<file path="src/rtl/cpu_pkg.sv">
// cpu_pkg: shared FSM encoding, opcode classes and execute-latency helper
package cpu_pkg;
  typedef enum logic [1:0] {IDLE = 2'd0, EXEC = 2'd1, CAPT = 2'd2, WB = 2'd3} state_t;
  localparam logic [3:0] OP_MUL = 4'hC;
  localparam logic [3:0] OP_DIV = 4'hD;
  function automatic int op_latency(input logic [31:0] op, input logic [31:0] op_mul,
                                    input logic [31:0] op_div, input int mul_cycles,
                                    input int div_cycles);
    return op == op_mul ? mul_cycles : op == op_div ? div_cycles : 1;
  endfunction
endpackage

</file>
<file path="src/rtl/alu_exec_sequencer_arb.sv">
// rr_arbiter2: two-input round-robin arbiter, favours the requester that did not win last
module rr_arbiter2 (
  input  logic [1:0] valid,
  input  logic       last,
  input  logic       enable,
  output logic [1:0] grant
);
  assign grant[0] = enable && valid[0] && (!valid[1] || last);
  assign grant[1] = enable && valid[1] && (!valid[0] || !last);
endmodule

</file>
<file path="src/rtl/alu_exec_sequencer.sv">
// alu_exec_sequencer: shares one multi-cycle ALU between two requesters, sequences exec/capture/writeback
module alu_exec_sequencer #(
  parameter int OPW = 4,
  parameter int RDW = 5,
  parameter int MUL_CYCLES = 4,
  parameter int DIV_CYCLES = 32,
  parameter logic [OPW-1:0] OP_MUL = OPW'(cpu_pkg::OP_MUL),
  parameter logic [OPW-1:0] OP_DIV = OPW'(cpu_pkg::OP_DIV)
) (
  input  logic           clk,
  input  logic           reset,
  input  logic           req0_valid,
  output logic           req0_ready,
  input  logic [OPW-1:0] req0_op,
  input  logic [RDW-1:0] req0_rd,
  input  logic           req1_valid,
  output logic           req1_ready,
  input  logic [OPW-1:0] req1_op,
  input  logic [RDW-1:0] req1_rd,
  input  logic           flush,
  output logic [OPW-1:0] alu_op,
  output logic           alu_start,
  output logic           alu_out_write,
  output logic           wb_valid,
  input  logic           wb_ready,
  output logic [RDW-1:0] wb_rd,
  output logic           wb_src,
  output logic           busy
);
  import cpu_pkg::*;
  localparam int MAXC = MUL_CYCLES > DIV_CYCLES ? MUL_CYCLES : DIV_CYCLES;
  localparam int CW = MAXC > 1 ? $clog2(MAXC) : 1;
  state_t state, next;
  logic [CW-1:0] cnt, acc_cnt, first_cnt;
  logic [OPW-1:0] op_q, acc_op;
  logic [RDW-1:0] rd_q;
  logic src_q, rr_last, acc;
  logic [1:0] grant;
  rr_arbiter2 u_arb (
    .valid  ({req1_valid, req0_valid}),
    .last   (rr_last),
    .enable (state == IDLE && !flush),
    .grant  (grant)
  );
  assign req0_ready = grant[0];
  assign req1_ready = grant[1];
  assign acc = |grant;
  assign acc_op = grant[1] ? req1_op : req0_op;
  assign acc_cnt = CW'(op_latency(32'(acc_op), 32'(OP_MUL), 32'(OP_DIV), MUL_CYCLES, DIV_CYCLES) - 1);
  // cnt still holds its load value only on the first EXEC cycle
  assign first_cnt = CW'(op_latency(32'(op_q), 32'(OP_MUL), 32'(OP_DIV), MUL_CYCLES, DIV_CYCLES) - 1);
  always_comb begin
    next = state;
    unique case (state)
      IDLE: next = acc ? EXEC : IDLE;
      EXEC: next = flush ? IDLE : cnt == '0 ? CAPT : EXEC;
      CAPT: next = flush ? IDLE : WB;
      WB:   next = flush || wb_ready ? IDLE : WB;
    endcase
  end
  always_ff @(posedge clk or negedge reset) begin
    if (!reset) begin
      state <= IDLE;
      cnt <= '0;
      op_q <= '0;
      rd_q <= '0;
      src_q <= 1'b0;
      rr_last <= 1'b1;
    end else begin
      state <= next;
      if (acc) begin
        op_q <= acc_op;
        rd_q <= grant[1] ? req1_rd : req0_rd;
        src_q <= grant[1];
        rr_last <= grant[1];
        cnt <= acc_cnt;
      end else if (state == EXEC && cnt != '0) begin
        cnt <= cnt - CW'(1);
      end
    end
  end
  assign alu_op = op_q;
  assign alu_start = state == EXEC && cnt == first_cnt;
  assign alu_out_write = state == CAPT && !flush;
  assign wb_valid = state == WB && !flush;
  assign wb_rd = rd_q;
  assign wb_src = src_q;
  assign busy = state != IDLE;
endmodule

</file>
<file path="config.mk">
export PLATFORM = ihp-sg13g2
export DESIGN_NAME = alu_exec_sequencer
export DESIGN_NICKNAME = d
export VERILOG_FILES = /design/src/rtl/cpu_pkg.sv /design/src/rtl/alu_exec_sequencer_arb.sv /design/src/rtl/alu_exec_sequencer.sv
export SDC_FILE = /design/constraint.sdc
export NUM_CORES = 1
export LEC_CHECK = 0
export ABC_AREA = 0
export CORE_MARGIN = 20
export CORE_UTILIZATION = 45
export DETAILED_ROUTE_END_ITERATION = 16
export DONT_BUFFER_PORTS = 1
export GPL_TIMING_DRIVEN = 0
export PLACE_DENSITY = 0.6
export RECOVER_POWER = 50
export SETUP_SLACK_MARGIN = 0.3
export SYNTH_ARGS = -nofsm -noshare
export SYNTH_HDL_FRONTEND = slang
export SYNTH_SLANG_ARGS = --single-unit
</file>
<file path="constraint.sdc">
create_clock -name clk -period 2 [get_ports clk]
set_input_delay 0.2 -clock clk [delete_from_list [all_inputs] [get_ports clk]]
set_output_delay 0.2 -clock clk [all_outputs]
set_load 0.005 [all_outputs]
</file>
==> results of run 1 <==
## area by class of cell
| class | instances | area (um^2) |
|---|---|---|
| plain buffers | 4 | 39.9 |
| repair buffers | 2 | 14.5 |
| clock buffers | 5 | 45.4 |
| multi-input cells | 92 | 949 |
| clock inverters | 2 | 10.9 |
| flip-flops and latches | 18 | 882 |
| fillers | 235 | 1930 |
| inverters | 8 | 43.5 |
## Yosys cell counts (2+ instances only)
master	count
dfrbpq_1	18
nor2_1	16
mux2_1	12
nand2_1	11
o21ai_1	10
inv_1	8
nor3_1	8
nand3_1	7
nand2b_1	5
a21oi_1	4
a21o_1	3
a221oi_1	2
and2_1	2
and3_1	2
buf_2	2
nor2b_1	2
## power by group
part	internal [mW]	total (mW)	switching, mW
clock	0.0528	0.139	0.0856
combinational	0.175	0.357	0.182
sequential	0.706	0.802	0.0958
total	0.934	1.30	0.363
## flip-flops by register name, summed over array words and instances (netlist names)
register  flops
wb_src        1
state         2
cnt           5
alu_op        4
rr_last       1
wb_rd         5
## logic make-up after synthesis
kind of cell / count (synthesis) / synth area share, %
buffers and inverters: 12 / 4.36
xor gates and xnor gates: 1 / 0.758
muxes: 12 / 11.4
and+or+nand+nor: 59 / 26.7
AOI/OAI and AO/OA: 20 / 10.7
DFF: 18 / 46.1
## metal layers
metal / vias up / GRT usage, % / wire [um]
Metal4: 0 / 0 / 52
Metal2: 407 / 12.6 / 2040
Metal3: 6 / 8.93 / 1840
Metal5: - / 0 / 0
Metal1: 452 / - / -
## worst paths after layout
check / start / end / slack, ps / cells after the start
min reg2reg: rr_last$_DFFE_PN1P_ / rr_last$_DFFE_PN1P_ / 330 / 1
min: flush / state[1]$_DFF_PN0_ / 60 / 1
min in group asynchronous: reset / alu_op[1]$_DFFE_PN0P_ / 100 / 0
max in group asynchronous: reset / cnt[0]$_DFFE_PN0P_ / 1870 / 0
max: state[1]$_DFF_PN0_ / wb_rd[2]$_DFFE_PN0P_ / 670 / 6
max reg2reg: state[1]$_DFF_PN0_ / wb_rd[2]$_DFFE_PN0P_ / 670 / 6
## worst reg2reg max path, stage delays in order (launching register included)
cell and delay (ps):
dfrbpq_1 230, nor3_2 160, nor2b_1 130, buf_1 180, buf_2 140, buf_1 190
mux2_1 200
## stage by stage
stage / instance area (um^2) / power, mW / hold WS, ps / std cells / utilization [%]
after floorplan: 1910 / 1.07 / 253 / 122 / -
after global placement: 1910 / 1.16 / 261 / 122 / 48.8
after detailed placement: 1930 / 1.17 / 260 / 124 / 49.2
after CTS: 1980 / 1.31 / 47.2 / 131 / 50.6
after global routing: 1980 / 1.38 / 27.8 / 131 / 50.6
final: 1980 / 1.30 / 60.7 / 131 / 50.6
## cells in the final DEF (no fill, tap or decap), types with 2 or more instances in the layout
cell,instances
a21o_1,3
a21oi_1,4
a221oi_1,2
and2_1,2
and3_1,2
buf_1,3
buf_2,7
dfrbpq_1,18
inv_1,10
mux2_1,12
nand2_1,11
nand2b_1,5
nand3_1,7
nor2_1,16
nor2b_1,2
nor3_1,8
o21ai_1,10
==> results.md, run 1 <==
- Placer Congestion: roughly 0.53
- Synth-to-Final Area Change: 3.70%
- Port bufs: 0
- Final setup fails: 0
- TNS Setup: 0 ps
- Critical path arrival: approximately 1400 ps
- Largest stage delay on the critical path: 230 ps
- Die Height: ~110 um
- Drt wl/cell: 30.1 um
- Latest clock arrival within the worst-skew pair: between 150 and 200 ps
- Yosys top cell area share: about 46%
- Die footprint: around 11000 um^2
- Final net count: around 160
- Skew final: between 6 and 7 ps
- Vias in the first global route: 923
- CP bufs+invs: 3
- Hold-fix buffers, CTS: 0
- Antenna violations before repair: 0
- Leak Pwr: ~130 nW
- Synthesized area per cell: ~16 um^2
- N_diodes: 0
- Total of max-cap violations: 0
- DR pass1 iterations: 4
- Synth top area cells: dfrbpq_1 46%, mux2_1 11%, nor2_1 6.1%, o21ai_1 4.7%, nand2_1 4.2%
- Post-CTS sizing: 0
- Mapped Area: about 1900 um^2
- Slew Viols, Final: 0
- Clock sink count: 18
- Setup Crit Path Kind: register to register
- VDD IR max: ~0.0044 V
- CTS root buf: buf_2
- Total core area: approximately 3900 um^2
- I/O pin cnt: 40
- Final Critical Period: between 1000 and 1500 ps
- Crit path max-delay cell type: dfrbpq_1
- Pwr Density: 654 nW/um^2
- Layout cell share with drive strength beyond 1: just under 7%
- Global-route wire length before repair: approximately 6000 um
- Fmax: between 0.7 and 0.8 GHz
- Dpl hpwl: between 3000 and 4000 um
- Distinct cells, synth: 26
- Buffer levels on the longest clock path: 2
- Tcrit/Tclk final: 66.6%
- Dominant cell type by area after synthesis: dfrbpq_1
- RSZ-0062 raised after global routing: false
- CP most frequent cell: buf_1
- Vias per cell: 6.60
- Worst Path Max Fanout: 8
- Final WL: ~3900 um
- HP Class: input port to register
- CP Data Required Time: 2080 ps
- Cts bufs inserted: 5
- Synth Warn #: 1
- Die width: ~110 um
- Cell Rows: 16
- N_taps: 0
- Top delay family on crit path: buffers and inverters
- # DRC: 0
- Grt ovf: 0
- Worst relative slew slack: about nine tenths
- Dominant synthesized flop cell: dfrbpq_1
- Largest net degree at the start of global routing: 19
- Yosys reg bits: 18
- Clk slew on worst S/H paths: ~60 ps
- Final Hold Vio Count: 0
- Worst slew pin tran: 212 ps
- Syn Nets: 146
- Initial Util: 48.8%
- Crit start category: register
- CTS tree: built
- H-tree depth: 2
- Status: finished clean
- Post-Syn Instances: ~120
- Sequential share of the synthesized area: a little under half
- Max-fanout violation count: 0
- Min setup slack post-route: about 670 ps
- Post-CTS setup buffers: 0
- Setup WS pre-CTS: 676 ps
- 1st-iter DRT viols: 24
- Worst setup EP type: register
- GRT Total Usage: under 10%
- Via count: 865
- Critical path, cell by cell: nor3_2 > nor2b_1 > buf_1 > buf_2 > buf_1 > mux2_1
- Post-DRT Antenna Nets: 0
Power figures use the tool's default switching activity.
==> inputs of run 2 (changes only) <==
--- a/config.mk
+++ b/config.mk
@@ -11,7 +11,7 @@
 export DETAILED_ROUTE_END_ITERATION = 16
 export DONT_BUFFER_PORTS = 1
 export GPL_TIMING_DRIVEN = 0
-export PLACE_DENSITY = 0.6
+export PLACE_DENSITY = 0.63
 export RECOVER_POWER = 50
 export SETUP_SLACK_MARGIN = 0.3
 export SYNTH_ARGS = -nofsm -noshare
==> constraint.sdc (replaced) <==
create_clock -name clk -period 1.2 [get_ports clk]
set_input_delay 0.12 -clock clk [delete_from_list [all_inputs] [get_ports clk]]
set_output_delay 0.12 -clock clk [all_outputs]
set_load 0.005 [all_outputs]
==> results.md, run 2 (synthesis gave the netlist of run 1 again) <==
- Status: finished clean
- Grt ovf: 0 (unchanged)
- HP Class: input port to register
- Inst Count DP: 124 (unchanged)
- RSZ-0062 raised after global routing: true
- Min setup slack post-route: 120 ps (-547 ps)
- Setup WS pre-CTS: -46.8 ps (-723 ps)
- Layout cell share with drive strength beyond 1: 32.1% (+25 points)
- Clock sink count: 18 (unchanged)
- Dpl hpwl: 3150 um (+2.3%)
- I/O pin cnt: 40 (unchanged)
- Max-fanout violation count: 0 (unchanged)
- Synth-to-Final Area Change: 38.7%
- Critical path arrival: 1160 ps (-250 ps)
- Cts bufs inserted: 5 (unchanged)
- Total Power: 2.60 mW (+100%)
- Worst Path Max Fanout: 7 (-1)
- Cell Rows: 16 (unchanged)
- Metal3 Resource Use GR: 8.43% (-0.50 points)
- Area of the multi-input gates: 1040 um^2 (+9.2%)
- Hold Crit Start: flush
- Die width: 105 um (unchanged)
- Skew final: 4.06 ps (-2.67 ps)
- Largest net degree at the start of global routing: 19 (unchanged)
- CTS tree: built
- Final WL: 4590 um (+17%)
- Vias in the first global route: 1006 (+9.0%)
- Port bufs: 0 (unchanged)
- CTS root buf: buf_2
- Fillers: 182 (-23%)
- Final Critical Period: 1080 ps (-253 ps)
- N_taps: 0 (unchanged)
- DR pass1 iterations: 4 (unchanged)
- Final Hold Vio Count: 0 (unchanged)
- Storage element area: 891 um^2 (+1.0%)
- Buffer levels on the longest clock path: 2 (unchanged)
- H-tree depth: 2 (unchanged)
- Final instance count without filler cells: 159 (+21%)
- Die footprint: 11100 um^2 (unchanged)
- GR Layer Usage Metal2: 16.7% (+4.1 points)
- Tcrit/Tclk final: 90.0% (+23 points)
- Post-layout util: 67.7% (+17 points)
- # DRC: 0 (unchanged)
- N_diodes: 0 (unchanged)
- Initial Util: 48.8% (unchanged)
- Worst relative slew slack: 91.7% (+0.12 points)
- Die Height: 105 um (unchanged)
- Clk slew on worst S/H paths: 60 ps (about the same)
- Total of max-cap violations: 0 (unchanged)
- Worst setup EP type: register
- Busiest grt layer: Metal2
- VDD IR max: 0.00512 V (+16%)
- Vias per cell: 6.23 (-5.6%)
- Crit path launch: state[0]$_DFF_PN0_
- GRT Total Usage: 5.99% (+0.73 points)
- Fmax: 0.926 GHz (+23%)
- Most frequent cells in the layout: 13 x dfrbpq_1, 13 x buf_1, 12 x mux2_1, 11 x buf_2
- Final net count: 183 (+18%)
- Post-DRT Antenna Nets: 0 (unchanged)
- Total core area: 3920 um^2 (unchanged)
- Metal4 usage: 0% (unchanged)
- Drt wl/cell: 28.9 um (-3.9%)
- 1st-iter DRT viols: 75 (+210%)
- CP Data Required Time: 1280 ps (-800 ps)
- Antenna violations before repair: 0 (unchanged)
- Latest clock arrival within the worst-skew pair: 190 ps (about the same)
- Global-route wire length before repair: 6870 um (+15%)
- Final setup fails: 0 (unchanged)
- Via count: 991 (+15%)
- Reg2reg start: state[0]$_DFF_PN0_
- Worst slew pin tran: 209 ps (-3.01 ps)
- Pwr Density: 981 nW/um^2 (+50%)
- Crit start category: register
- Setup Crit Path Kind: register to register
- Slew Viols, Final: 0 (unchanged)
- Leak Pwr: 102 nW (-20%)
- Placer Congestion: 0.542 (+2.3%)
-- run 2: path summary, 6_finish.rpt --
path                                               to  slack, ps  depth (start not counted)
worst max-delay path               cnt[2]$_DFFE_PN0P_        120                          8
worst max register to register     cnt[2]$_DFFE_PN0P_        120                          8
min in group asynchronous          cnt[2]$_DFFE_PN0P_         20                          0
worst min-delay path               state[0]$_DFF_PN0_         10                          1
max in group asynchronous        wb_rd[4]$_DFFE_PN0P_        610                          1
worst min register to register  alu_op[0]$_DFFE_PN0P_        340                          2
-- run 2: what timing repair did --
action | CTS | global route
setup buffers | 21 | 5
hold buffers | 1 | 1
endpoints found under the setup margin | 19 | 22
pin swaps | 12 | 9
endpoints found under the hold margin | 1 | 7
gates resized for setup | 40 | 19
-- run 2: cell type report --
| class | instances | share of cell area, % |
|---|---|---|
| multi-input combinational | 92 | 39.0 |
| sequential | 18 | 33.6 |
| timing repair buffer | 30 | 19.8 |
| buffer | 4 | 3.21 |
| inverter | 8 | 2.32 |
| clock buffer | 5 | 1.71 |
| clock inverter | 2 | 0.410 |
-- run 2: metal layers --
layer   up-vias  routed length [um]
Metal3       33                1790
Metal5        -                   0
Metal2      445                2650
Metal4        0                 145
Metal1      513                   -
-- run 2: worst max-delay path, cell delays in order (launching register included) --
cell and delay, ps:
dfrbpq_2 200, nor3_2 130, nand3_1 100, buf_4 110
buf_8 80, buf_16 80, and3_1 70, o21ai_1 120
o21ai_1 60
-- run 2: stage by stage --
stage,instance area [um^2],setup TNS [ps],hold WS (ps)
floorplan,1930,0,173
global placement,1930,0,176
detailed placement,1940,-153,177
CTS,2460,0,11.3
global route,2650,-27.3,-4.64
finish,2650,0,10.6
-- run 2: where the power goes --
part	total [mW]	switching (mW)	internal, mW
combinational	1.03	0.425	0.605
clock	0.224	0.136	0.0878
sequential	1.35	0.158	1.19
total	2.60	0.718	1.88
==> inputs of run 3 (changes only) <==
--- a/config.mk
+++ b/config.mk
@@ -16,4 +16,5 @@
 export SETUP_SLACK_MARGIN = 0.3
 export SYNTH_ARGS = -nofsm -noshare
 export SYNTH_HDL_FRONTEND = slang
+export SYNTH_HIERARCHICAL = 1
 export SYNTH_SLANG_ARGS = --single-unit
==> results.md, run 3 <==
- 1st-iter DRT viols: 98 (+31%)
- Worst R2R Path Depth: 9 (+1)
- # DRC: 0 (unchanged)
- I/O pin cnt: 40 (unchanged)
- Worst hold slack: 13.1 ps (+2.51 ps)
- Reg2Reg Setup Slack: -170 ps (-290 ps)
- Final instance area: 2860 um^2 (+7.7%)
- Final Critical Period: 1370 ps (+290 ps)
- VDD IR max: 0.00706 V (+38%)
- Drt wl/cell: 31.4 um (+8.8%)
- Dpl hpwl: 3530 um (+12%)
- Buffer levels on the longest clock path: 2 (unchanged)
- Total of max-cap violations: 0 (unchanged)
- Worst setup EP type: register
- Reg2Reg Capture Point: cnt[2]$_DFFE_PN0P_
- GRT Total Usage: 6.15% (+0.16 points)
- Synth cell count leaders: 18 x dfrbpq_1, 18 x nand2_1, 15 x o21ai_1
- Crit path launch: state[1]$_DFF_PN0_
- Worst relative slew slack: 91.3% (-0.42 points)
- Final net count: 202 (+10%)
- Via count: 1187 (+20%)
- Critical path arrival: 1440 ps (+280 ps)
- RSZ-0062 raised after global routing: true
- Fillers: 214 (+18%)
- Tcrit/Tclk final: 114% (+24 points)
- Clk slew on worst S/H paths: 70 ps (about the same)
- Cell Area, Placed: 2190 um^2 (+13%)
- Failing checks: negative setup slack
- Vias in the first global route: 1189 (+18%)
- Post-Syn Instances: 138 (+13%)
- Dominant synthesized flop cell: dfrbpq_1
- Initial Util: 47.9% (-0.91 points)
- Fmax: 0.730 GHz (-21%)
- Inst Count DP: 143 (+15%)
- Vias per cell: 6.63 (+6.4%)
- Max-fanout violation count: 0 (unchanged)
- DR pass1 iterations: 4 (unchanged)
- Final Hold Vio Count: 0 (unchanged)
- Die footprint: 11700 um^2 (+5.5%)
- Status: finished, violations left
- Pwr Density: 972 nW/um^2 (-0.86%)
- N_diodes: 0 (unchanged)
- HP Class: input port to asynchronous set/reset pin
- Clock sink count: 18 (unchanged)
- Cts bufs inserted: 5 (unchanged)
- Post-layout util: 65.7% (-2.0 points)
- Synth top area cells: dfrbpq_1 42%, o21ai_1 6.5%, nand2_1 6.3%, a21oi_1 4.8%, buf_16 4.4%
- Setup Crit Path Kind: register to register
- Worst Path Max Fanout: 5 (-2)
- Antenna violations before repair: 0 (unchanged)
- H-tree depth: 2 (unchanged)
- Cell Rows: 17 (+1)
- Largest net degree at the start of global routing: 19 (unchanged)
- Yosys reg bits: 18 (unchanged)
- CTS tree: built
- Worst slew pin tran: 219 ps (+10.5 ps)
- Distinct cells, synth: 31 (+19%)
- Yosys top cell area share: 42.3% (-3.8 points)
- Skew final: 13.4 ps (+9.31 ps)
- CTS root buf: buf_2
- Placer Congestion: 0.541 (-0.15%)
- Dominant cell type by area after synthesis: dfrbpq_1
- Die Height: 108 um (+2.7%)
- Total core area: 4350 um^2 (+11%)
- Synth-to-Final Area Change: 37.1%
- Slew Viols, Final: 0 (unchanged)
- Reg2reg start: state[1]$_DFF_PN0_
- Layout cell share with drive strength beyond 1: 29.6% (-2.5 points)
- Sequential share of the synthesized area: 42.3% (-3.8 points)
- CP Data Required Time: 1270 ps (about the same)
- Grt ovf: 0 (unchanged)
- Leak Pwr: 119 nW (+17%)
- Min setup slack post-route: -170 ps (-290 ps)
- Synth Warn #: 4 (+3)
- N_taps: 0 (unchanged)
- Crit start category: register
- Latest clock arrival within the worst-skew pair: 200 ps (about the same)
- Port bufs: 0 (unchanged)
- Synthesized area per cell: 15.1 um^2 (-3.7%)
- Mapped Area: 2080 um^2 (+8.9%)
- Die width: 108 um (+2.7%)
- Final setup fails: 17 (+17)
- Final instance count without filler cells: 179 (+13%)
- Final WL: 5620 um (+22%)
- Syn Nets: 162 (+11%)
- Post-DRT Antenna Nets: 0 (unchanged)
- Global-route wire length before repair: 7960 um (+16%)
- Most frequent cells in the layout: 17 x nand2_1, 17 x buf_1, 15 x o21ai_1, 13 x dfrbpq_1, 10 x a21oi_2
## run 3: cell count changes in the layout (fill, tap and decap cells not counted), moves of 3 or more
cell,previous run,this run
mux2_1,12,1
a21oi_2,1,10
nand2_1,9,17
and2_1,2,9
nor2_1,10,5
o21ai_1,10,15
buf_1,13,17
nor2_2,6,2
or3_1,1,5
a22oi_1,1,4
inv_1,6,9
nor3_2,7,4
## run 3: stage by stage
step	TNS [ps]	power, mW	setup slack [ps]
floorplan	-0.946	1.92	-0.946
global placement	-474	2.08	-130
detailed placement	-3120	2.12	-340
CTS	-1340	2.62	-137
global route	-3030	2.92	-267
finish	-1660	2.78	-170
## run 3: kinds of logic after synthesis
kind of cell / share of synthesized area, %
simple gates: 29.2
compound gates: 17.3
flops: 42.3
buf+inv: 8.62
mux: 1.83
xor+xnor: 0.696
## run 3: area by class of cell
cell class                      count  area [um^2]  area share [%]
Clock inverter                      2         10.9           0.381
Clock buffer                        6         52.6            1.84
Inverter                            9         56.2            1.97
Buffer                              5          183            6.41
Timing Repair Buffer               33          546            19.1
Sequential cell                    18          891            31.2
Multi-Input combinational cell    106         1120            39.1
## run 3: how the worst max path moves through the flow
stage	endpoint	slack, ps	cells after the start
2_1_floorplan	cnt[2]$_DFFE_PN0P_	-0.9	9
3_3_place_gp	cnt[3]$_DFFE_PN0P_	-130	8
3_5_place_dp	cnt[4]$_DFFE_PN0P_	-340	10
4_1_cts	cnt[4]$_DFFE_PN0P_	-140	11
5_1_grt	cnt[2]$_DFFE_PN0P_	-270	9
6_report	cnt[2]$_DFFE_PN0P_	-170	9
## run 3: where the power goes
group	switching, mW	internal (mW)
Combinational	0.524	0.639
Clock	0.147	0.0974
Sequential	0.177	1.19
## run 3: metal layers
layer | track usage (%) | part of all wire, % | routed length, um
Metal3 | 9.45 | 41 | 2320
Metal2 | 15.9 | 53 | 2980
Metal4 | 0.163 | 5.7 | 322
Metal5 | 0 | 0 | 0
## run 3: worst max-delay path, cell delays in order (launching register included)
cell and delay [ps]:
dfrbpq_2 210, nor3_2 120, nand2_2 60, a21oi_2 150
nand2b_1 170, buf_2 120, or4_1 190, and3_1 100
nand3_1 50, nand3_1 70
## run 3: repair_timing
item	CTS	global route
endpoints found under the setup margin	18	23
setup buffers	17	8
gates resized for setup	33	18
pin swaps	16	13
hold buffers	1	2
endpoints found under the hold margin	1	5
cloned	0	0
